### src/rtl/fwd_hazard_unit_pkg.sv
// Shared constants for the forwarding / interlock controller.
// Forward-select encoding, tag counter widths and saturating counter helper.
package fwd_hazard_unit_pkg;

  localparam int unsigned FWD_REGFILE = 0;
  localparam int unsigned CNT_W       = 3;
  localparam int unsigned KCTR_W      = 2;

  localparam logic KILL_ON  = 1'b1;
  localparam logic STALL_ON = 1'b1;

  function automatic logic [31:0] sat_inc(
    input logic [31:0] v
  );
    return (v == 32'hFFFF_FFFF) ? v : v + 32'd1;
  endfunction

endpackage

### src/rtl/fwd_hazard_unit_tag_stage.sv
// hz_tag_stage: one in-flight destination tag {valid, we, load, rd, cnt}.
// Ports: v/we/ld/rd/cnt _i from the previous slot, same fields _o registered.
module hz_tag_stage
  import fwd_hazard_unit_pkg::*;
#(
  parameter int unsigned RA_W = 5,
  // Stage 1 captures the fresh load latency; later stages count it down.
  parameter bit          DEC  = 1'b1
) (
  input  logic              clk,
  input  logic              reset_n,
  input  logic              v_i,
  input  logic              we_i,
  input  logic              ld_i,
  input  logic [RA_W-1:0]   rd_i,
  input  logic [CNT_W-1:0]  cnt_i,
  output logic              v_o,
  output logic              we_o,
  output logic              ld_o,
  output logic [RA_W-1:0]   rd_o,
  output logic [CNT_W-1:0]  cnt_o
);

  logic             v_q, we_q, ld_q;
  logic [RA_W-1:0]  rd_q;
  logic [CNT_W-1:0] cnt_q, cnt_d;

  always_comb begin
    cnt_d = cnt_i;
    if (DEC && (cnt_i != '0))
      cnt_d = cnt_i - CNT_W'(1);
  end

  always_ff @(posedge clk or negedge reset_n) begin
    if (!reset_n) begin
      v_q   <= 1'b0;
      we_q  <= 1'b0;
      ld_q  <= 1'b0;
      rd_q  <= '0;
      cnt_q <= '0;
    end else begin
      v_q   <= v_i;
      we_q  <= we_i;
      ld_q  <= ld_i;
      rd_q  <= rd_i;
      cnt_q <= cnt_d;
    end
  end

  assign v_o   = v_q;
  assign we_o  = we_q;
  assign ld_o  = ld_q;
  assign rd_o  = rd_q;
  assign cnt_o = cnt_q;

endmodule

### src/rtl/fwd_hazard_unit.sv
// fwd_hazard_unit: load-use interlock, redirect squash and operand forwarding.
// In: decode tags, redirect. Out: stall, kill, fwd_sel_a/b, wb_we/wb_rd,
// perf_stall/perf_flush (counting only when HAZ_PERF_CNT_EN is defined).
module fwd_hazard_unit
  import fwd_hazard_unit_pkg::*;
#(
  parameter int unsigned NSTAGE     = 2,
  parameter int unsigned LOAD_LAT   = 1,
  parameter int unsigned KILL_SLOTS = 1,
  parameter int unsigned RA_W       = 5,
  parameter int unsigned FS_W       = 3
) (
  input  logic            clk,
  input  logic            reset_n,
  input  logic            id_valid,
  input  logic [RA_W-1:0] id_rs1,
  input  logic [RA_W-1:0] id_rs2,
  input  logic            id_rs1_use,
  input  logic            id_rs2_use,
  input  logic [RA_W-1:0] id_rd,
  input  logic            id_we,
  input  logic            id_load,
  input  logic            redirect,
  output logic            stall,
  output logic            kill,
  output logic [FS_W-1:0] fwd_sel_a,
  output logic [FS_W-1:0] fwd_sel_b,
  output logic            wb_we,
  output logic [RA_W-1:0] wb_rd,
  output logic [31:0]     perf_stall,
  output logic [31:0]     perf_flush
);

  logic             in_v, in_we, in_ld;
  logic [RA_W-1:0]  in_rd;
  logic [CNT_W-1:0] in_cnt;

  logic             s_v   [1:NSTAGE];
  logic             s_we  [1:NSTAGE];
  logic             s_ld  [1:NSTAGE];
  logic [RA_W-1:0]  s_rd  [1:NSTAGE];
  logic [CNT_W-1:0] s_cnt [1:NSTAGE];

  logic [FS_W-1:0]   sel_a, sel_b;
  logic              busy_a, busy_b;
  logic [KCTR_W-1:0] kctr_q, kctr_d;

  // Killed or stalled slots enter stage 1 as fully cleared bubbles.
  assign in_v   = id_valid & ~kill & ~stall;
  assign in_we  = in_v & id_we;
  assign in_ld  = in_v & id_load;
  assign in_rd  = in_v ? id_rd : '0;
  assign in_cnt = in_ld ? CNT_W'(LOAD_LAT) : '0;

  for (genvar k = 1; k <= NSTAGE; k++) begin : g_stage
    if (k == 1) begin : g_head
      hz_tag_stage #(.RA_W(RA_W), .DEC(1'b0)) u_tag (
        .clk    (clk),
        .reset_n(reset_n),
        .v_i    (in_v),
        .we_i   (in_we),
        .ld_i   (in_ld),
        .rd_i   (in_rd),
        .cnt_i  (in_cnt),
        .v_o    (s_v[k]),
        .we_o   (s_we[k]),
        .ld_o   (s_ld[k]),
        .rd_o   (s_rd[k]),
        .cnt_o  (s_cnt[k])
      );
    end else begin : g_tail
      hz_tag_stage #(.RA_W(RA_W), .DEC(1'b1)) u_tag (
        .clk    (clk),
        .reset_n(reset_n),
        .v_i    (s_v[k-1]),
        .we_i   (s_we[k-1]),
        .ld_i   (s_ld[k-1]),
        .rd_i   (s_rd[k-1]),
        .cnt_i  (s_cnt[k-1]),
        .v_o    (s_v[k]),
        .we_o   (s_we[k]),
        .ld_o   (s_ld[k]),
        .rd_o   (s_rd[k]),
        .cnt_o  (s_cnt[k])
      );
    end
  end

  // Scan oldest to youngest so the youngest match overwrites.
  always_comb begin
    sel_a  = FS_W'(FWD_REGFILE);
    sel_b  = FS_W'(FWD_REGFILE);
    busy_a = 1'b0;
    busy_b = 1'b0;
    for (int k = NSTAGE; k >= 1; k--) begin
      if (s_v[k] && s_we[k] && (s_rd[k] == id_rs1) &&
          (id_rs1 != '0) && id_rs1_use) begin
        sel_a  = FS_W'(k);
        busy_a = s_ld[k] && (s_cnt[k] != '0);
      end
      if (s_v[k] && s_we[k] && (s_rd[k] == id_rs2) &&
          (id_rs2 != '0) && id_rs2_use) begin
        sel_b  = FS_W'(k);
        busy_b = s_ld[k] && (s_cnt[k] != '0);
      end
    end
  end

  // Gated by reset so a redirect held during reset cannot leak out.
  assign kill  = reset_n & (redirect | (kctr_q != '0));
  assign stall = id_valid & ~kill & (busy_a | busy_b);

  assign fwd_sel_a = stall ? '0 : sel_a;
  assign fwd_sel_b = stall ? '0 : sel_b;

  // The redirect cycle itself is the first squashed slot.
  always_comb begin
    kctr_d = kctr_q;
    if (redirect)
      kctr_d = KCTR_W'(KILL_SLOTS - 1);
    else if (kctr_q != '0)
      kctr_d = kctr_q - KCTR_W'(1);
  end

  always_ff @(posedge clk or negedge reset_n) begin
    if (!reset_n) kctr_q <= '0;
    else          kctr_q <= kctr_d;
  end

  assign wb_we = s_v[NSTAGE] & s_we[NSTAGE] & (s_rd[NSTAGE] != '0);
  assign wb_rd = s_rd[NSTAGE];

`ifdef HAZ_PERF_CNT_EN
  logic [31:0] ps_q, ps_d, pf_q, pf_d;

  assign ps_d = stall ? sat_inc(ps_q) : ps_q;
  assign pf_d = kill  ? sat_inc(pf_q) : pf_q;

  always_ff @(posedge clk or negedge reset_n) begin
    if (!reset_n) begin
      ps_q <= '0;
      pf_q <= '0;
    end else begin
      ps_q <= ps_d;
      pf_q <= pf_d;
    end
  end

  assign perf_stall = ps_q;
  assign perf_flush = pf_q;
`else
  assign perf_stall = 32'd0;
  assign perf_flush = 32'd0;
`endif

endmodule

### config.mk
export PLATFORM = ihp-sg13g2
export DESIGN_NAME = fwd_hazard_unit
export DESIGN_NICKNAME = d
export VERILOG_FILES = /design/src/rtl/fwd_hazard_unit_pkg.sv /design/src/rtl/fwd_hazard_unit_tag_stage.sv /design/src/rtl/fwd_hazard_unit.sv
export SDC_FILE = /design/constraint.sdc
export NUM_CORES = 1
export LEC_CHECK = 0
export BUFFER_PORTS_ARGS = -buffer_cell sg13g2_buf_4
export CAP_MARGIN = 40
export CORE_MARGIN = 25
export CORE_UTILIZATION = 45
export DETAILED_ROUTE_END_ITERATION = 16
export HOLD_SLACK_MARGIN = 0.12
export PLACE_DENSITY = 0.93
export SLEW_MARGIN = 20
export SYNTH_ARGS = -nofsm -noshare
export SYNTH_HDL_FRONTEND = slang
export SYNTH_SLANG_ARGS = --single-unit
### constraint.sdc
create_clock -name clk -period 2 [get_ports clk]
set_input_delay 0.3 -clock clk [delete_from_list [all_inputs] [get_ports clk]]
set_output_delay 0.3 -clock clk [all_outputs]
set_load 0.01 [all_outputs]
==> summary.txt, run 1 <==
Register area: 833 um^2
CP Launch Type: register
Worst setup margin: 0.419 ns
Maximum VDD drop: 1.99 mV
Util after Layout: 0.580
CP Data Required Time: 1.70 ns
Area leader, netlist: dfrbpq_1
Fin. Hold Viols: 0
WL final: 5.59 mm
Die Y: 120 um
Max-fanout violation count: 0
Num ports: 101
Vias post-DR: 900
Clock network power share: 0.180
Ranking of synthesized cells by area: dfrbpq_1, buf_1, xor2_1
Hold-fix buffers, CTS: 0
Post-Syn Area per Cell: 12.9 um^2
Clk_skew: 0.00801 ns
Sw Pwr: 157 uW
Gate power share: 0.159
Worst rel slew slack: 0.854
Worst slew pin tran: 0.366 ns
Synthesized instance count: 169
Setup bufs post-CTS: 0
Row count: 18
Die span in x: 120 um
Skew-Pair Late Insertion Delay: 0.19 ns
Hold Path Depth: 0
Final setup vio count: 0
Initial antenna violation count: 0
Number of global-route vias before repair: 973
Most common cell after layout, fill and taps aside: tielo
Register area share after synthesis: 0.382
# diodes: 0
Post-CTS sizing: 0
Core area: 4700 um^2
Reg clk slew, reported paths: 0.06 ns
CTS tree: done
DR WL/cell: 26.5 um
PwrDens: 268 nW/um^2
Worst path arrival time: 1.28 ns
N_taps: 0
CTS sink cnt: 17
Gr usage total: 0.0534
Internal power: 574 uW
Synth Cell Area: 2180 um^2
Synth Register Bits: 17
Worst reg2reg path depth: 5
Total CTS buffers: 5
Multi-input gate area: 758 um^2
Congestion Overflow GR: 0
Router iterations before antenna repair: 4
CP Capture Type: output pin
Starting density of the core: 0.463
H-tree depth: 2
Unrepaired setup endpoints after global routing: no
Routed vias/inst: 4.27
Commonest cells after routing, fill and taps aside: tielo, buf_4, inv_1, dfrbpq_1, xor2_1
Pins Over Slew Limit: 0
Final worst path period share: 0.790
Hold Path Class: register to register
Die area: 14300 um^2
Filler cells: 257
Fmax: 633 MHz
GP Congestion: 0.565
Dpl ws: 0.487 ns
Unique masters post-synth: 22
Status: completed
Sw frac: 0.214
Leak Pwr: 137 nW
Nets: 233
Main flop type after synthesis: dfrbpq_1
Share of cells above drive strength 1: 0.199
Warnings from Yosys: 1
CTS Buffer Depth: 2
MaxCap Viol Count: 0
Setup CP Type: register to output pin
CP Max Fanout: 4
First-pass GRT wire length: 7.72 mm
Final Total Pwr: 731 uW
Tmin final: 1.58 ns
Largest net degree at the start of global routing: 9
Share of the synthesized area in the top cell type: 0.382
Setup TNS: 0 ns
Hold slack: 0.230 ns
Hpwl dp: 5.00 mm
# DRC: 0
Area Growth Syn to Fin: 25.1%
Antenna Nets Post-Route: 0
Clock Tree Root: buf_2
Initial DRC count: 80
Buffers on Ports: 34
Reg power frac: 0.661
==> power by group through the flow <==
stage / clock network [mW] / logic (mW) / registers [mW]
2_1_floorplan: 0 / 0.0826 / 0.489
3_3_place_gp: 0 / 0.105 / 0.490
3_5_place_dp: 0 / 0.108 / 0.490
4_1_cts: 0.134 / 0.108 / 0.483
5_1_grt: 0.148 / 0.131 / 0.484
6_report: 0.132 / 0.116 / 0.483
==> final timing paths <==
check	from	endpoint	slack (ns)
worst max-delay path	g_stage[2].g_tail.u_tag.rd_o[0]	fwd_sel_b[1]	0.42
worst min-delay path	g_stage[1].g_head.u_tag.we_o	g_stage[2].g_tail.u_tag.we_o	0.23
worst max register to register	g_stage[1].g_head.u_tag.rd_o[3]	g_stage[1].g_head.u_tag.v_o	0.79
worst min register to register	g_stage[1].g_head.u_tag.we_o	g_stage[2].g_tail.u_tag.we_o	0.23
max in group asynchronous	reset_n	kctr_q[0]	1.21
min in group asynchronous	reset_n	g_stage[2].g_tail.u_tag.rd_o[1]	0.31
==> cell families after synthesis <==
kind of cell              synth area share
other                              0.00333
DFF                                  0.382
and+or+nand+nor                      0.187
xor gates and xnor gates             0.127
AOI/OAI and AO/OA                   0.0350
buffers and inverters                0.266
==> state kept, by name (all words and copies together), names as in the netlist <==
signal / count
g_stage.g_head.u_tag.rd_o: 5
g_stage.g_head.u_tag.cnt_o: 1
kctr_q: 2
g_stage.g_head.u_tag.we_o: 1
g_stage.g_head.u_tag.v_o: 1
g_stage.g_tail.u_tag.we_o: 1
g_stage.g_tail.u_tag.v_o: 1
g_stage.g_tail.u_tag.rd_o: 5
==> routing by layer <==
| layer | GRT usage | up-vias | routed length [um] |
|---|---|---|---|
| Metal5 | 0 | - | 0 |
| Metal4 | 0.00200 | 0 | 149 |
| Metal3 | 0.0821 | 32 | 2450 |
| Metal2 | 0.136 | 367 | 2990 |
| Metal1 | - | 501 | - |
==> metrics by stage <==
step           instances  cell area (um^2)
3_3_place_gp         203              2670
6_report             211              2730
4_1_cts              211              2730
2_1_floorplan        234              2650
3_5_place_dp         203              2670
5_1_grt              211              2730
==> cell usage after synthesis (3+ instances only) <==
library cell / number
buf_1: 66
dfrbpq_1: 17
inv_1: 16
xor2_1: 14
nor2_1: 10
nand2_1: 8
nor4_1: 5
xnor2_1: 5
nand4_1: 4
a21oi_1: 3
nor3_1: 3
nor4_2: 3
==> area by class of cell <==
class | instances | area share
clock buffers | 5 | 0.0166
inverters | 16 | 0.0319
tie cells | 66 | 0.176
clock inverters | 3 | 0.00599
flip-flops and latches | 17 | 0.305
multi-input cells | 68 | 0.278
repair buffers | 36 | 0.186
==> critical path, stage by stage (launching register included) <==
cell	delay [ns]
dfrbpq_1	0.23
xor2_1	0.13
nor4_1	0.24
nand4_1	0.16
nor4_1	0.19
buf_4	0.15
Note: power is estimated with default switching activity, not from simulation.
==> run 2, diff against run 1 <==
Settings changed: ABC_AREA from default to 1, CORE_UTILIZATION 45 to 43, PLACE_DENSITY 0.93 to 0.9.
Clock period 2 ns to 1.6 ns, I/O delays scaled along.
==> run 2 against run 1 <==
  * Highest routed layer unchanged
  * Core utilization about the same
  * Area after synthesis increased by 0.58%
  * Sequential power increased by 25%
  * Sequential cell count unchanged
  * Cell area increased by 2.0%
  * Largest power group unchanged
==> summary.txt, run 2 <==
Buffers on Ports: 34
Ranking of synthesized cells by area: dfrbpq_1, buf_1, xnor2_1
MaxCap Viol Count: 0
N_taps: 0
Post-Syn Area per Cell: 12.7 um^2
Die area: 14700 um^2
Row count: 18
DR WL/cell: 26.2 um
Worst rel slew slack: 0.915
CTS tree: done
Xor-xnor portion of the synthesized cell area: 0.119
Initial antenna violation count: 0
Metal3 wire length: 2.95 mm
Final cell count without fillers: 215
Hold-fix buffers, CTS: 0
Worst setup margin: 0.238 ns
DRT Metal2 WL: 2.64 mm
Gate power share: 0.157
Starting density of the core: 0.457
Maximum VDD drop: 5.40 mV
Metal4 wire length: 59 um
Commonest cells after routing, fill and taps aside: tielo, buf_4, dfrbpq_1, xnor2_1, nand2_1
Post-synthesis mux area share: 0
GP Congestion: 0.580
CP Max Fanout: 4
First-pass GRT wire length: 7.82 mm
Grt Metal3 use: 0.0956
Fin. Hold Viols: 0
Metal2 Use GR: 0.118
Max-fanout violation count: 0
Warnings from Yosys: 1
Main flop type after synthesis: dfrbpq_1
Area leader, netlist: dfrbpq_1
Post-CTS sizing: 0
Pins Over Slew Limit: 0
Gr usage total: 0.0530
GR peak layer: Metal2
Reg power frac: 0.622
Dpl ws: 0.334 ns
Status: completed
Unique masters post-synth: 19
Share of cells above drive strength 1: 0.256
Reg clk slew, reported paths: 0.04 ns
Worst slew pin tran: 0.213 ns
Synthesized instance count: 172
Hpwl dp: 5.11 mm
Die span in x: 121 um
Most frequent cells after synthesis: buf_1, dfrbpq_1, xnor2_1
Largest net degree at the start of global routing: 9
Total CTS buffers: 5
CP Launch Type: register
Util after Layout: 0.579
Sw Pwr: 192 uW
Num ports: 101
CP Capture Type: output pin
Register area: 833 um^2
Area Growth Syn to Fin: 26.9%
Clock network power share: 0.221
Clock Tree Root: buf_4
PwrDens: 350 nW/um^2
Multi-input gate area: 822 um^2
Unrepaired setup endpoints after global routing: no
CTS sink cnt: 17
Sw frac: 0.198
Final Total Pwr: 973 uW
Vias post-DR: 897
Share of the synthesized area in the top cell type: 0.380
WL final: 5.64 mm
Final worst path period share: 0.851
H-tree depth: 2
Compound-gate portion of the synthesized area: 0.0182
Most common cell after layout, fill and taps aside: tielo
CP Data Required Time: 1.36 ns
Tmin final: 1.36 ns
Nets: 237
Antenna Nets Post-Route: 0
Routing usage on Metal4: 0.000654
Setup TNS: 0 ns
Initial DRC count: 60
Register area share after synthesis: 0.380
# DRC: 0
Internal power: 781 uW
Synth Cell Area: 2190 um^2
Worst path arrival time: 1.12 ns
Largest family of logic cells by synthesized area: buffers and inverters
Setup CP Type: register to output pin
Number of global-route vias before repair: 1016
Clk_skew: 0.00204 ns
Final setup vio count: 0
Congestion Overflow GR: 0
Placed insts: 207
Filler cells: 273
Die Y: 121 um
Hold Path Class: input pin to register
Fmax: 734 MHz
Skew-Pair Late Insertion Delay: 0.18 ns
Setup bufs post-CTS: 0
CTS Buffer Depth: 2
Count leader, synth: buf_1
Synth Register Bits: 17
Routed vias/inst: 4.17
Router iterations before antenna repair: 4
Leak Pwr: 140 nW
Simple-gate share of the synthesized area: 0.238
Core area: 4800 um^2
# diodes: 0
==> run 2: cell count changes in the layout (fill, tap and decap cells not counted), sizes merged, moves of 4 or more <==
| cell | previous run | this run |
|---|---|---|
| nor2b | 2 | 17 |
| nand2 | 8 | 20 |
| nor4 | 8 | 1 |
| xor2 | 14 | 3 |
| xnor2 | 5 | 15 |
| inv | 19 | 12 |
| nand4 | 4 | 0 |
==> run 2: final timing paths <==
path                            slack [ns]                             from                          endpoint  cells past startpoint
worst min-delay path                  0.19                         redirect                         kctr_q[0]                      2
worst min register to register        0.21     g_stage[1].g_head.u_tag.we_o      g_stage[2].g_tail.u_tag.we_o                      0
worst max register to register        0.64  g_stage[1].g_head.u_tag.rd_o[0]       g_stage[1].g_head.u_tag.v_o                      8
worst max-delay path                  0.24  g_stage[1].g_head.u_tag.rd_o[0]                      fwd_sel_b[1]                      9
min in group asynchronous             0.25                          reset_n      g_stage[1].g_head.u_tag.we_o                      1
max in group asynchronous             1.07                          reset_n  g_stage[1].g_head.u_tag.cnt_o[0]                      2
==> run 2: cell families (layout without fill, tap and decap cells) <==
logic type / Yosys count / in the layout
xor+xnor: 18 / 18
flops: 17 / 17
simple gates: 57 / 57
buf+inv: 75 / 53
other cells: 1 / 66
compound gates: 4 / 4
==> run 2: metal layers <==
| metal | vias up | part of all wire |
|---|---|---|
| Metal3 | 16 | 0.52 |
| Metal4 | 0 | 0.010 |
| Metal5 | - | 0 |
| Metal2 | 390 | 0.47 |
| Metal1 | 491 | - |
==> run 2: power by group through the flow <==
stage / Clock, mW / Sequential, mW / Combinational, mW
2_1_floorplan: 0 / 0.610 / 0.110
3_3_place_gp: 0 / 0.611 / 0.139
3_5_place_dp: 0 / 0.611 / 0.141
4_1_cts: 0.220 / 0.606 / 0.142
5_1_grt: 0.239 / 0.607 / 0.171
6_report: 0.215 / 0.606 / 0.153
==> run 2: layout make-up <==
| class | count | area share |
|---|---|---|
| Clock inverter | 3 | 0.00587 |
| Tie cell | 66 | 0.172 |
| Inverter | 9 | 0.0183 |
| Multi-Input combinational cell | 79 | 0.295 |
| Timing Repair Buffer | 36 | 0.183 |
| Clock buffer | 5 | 0.0261 |
| Sequential cell | 17 | 0.299 |
==> run 2: metrics by stage <==
step | hold slack (ns) | area (um^2)
after global placement | 0.203 | 2690
after CTS | 0.188 | 2780
after floorplan | 0.202 | 2660
after global routing | 0.178 | 2780
final | 0.193 | 2780
after detailed placement | 0.204 | 2690
==> run 2: worst max-delay path, cell delays in order (launching register included) <==
cell and delay, ns:
dfrbpq_1 0.21, xnor2_1 0.10, nand2_1 0.07, nor2_1 0.11
nand2_2 0.10, nand2_2 0.04, nand2_2 0.06, nor2b_2 0.10
nor2b_1 0.06, buf_4 0.08
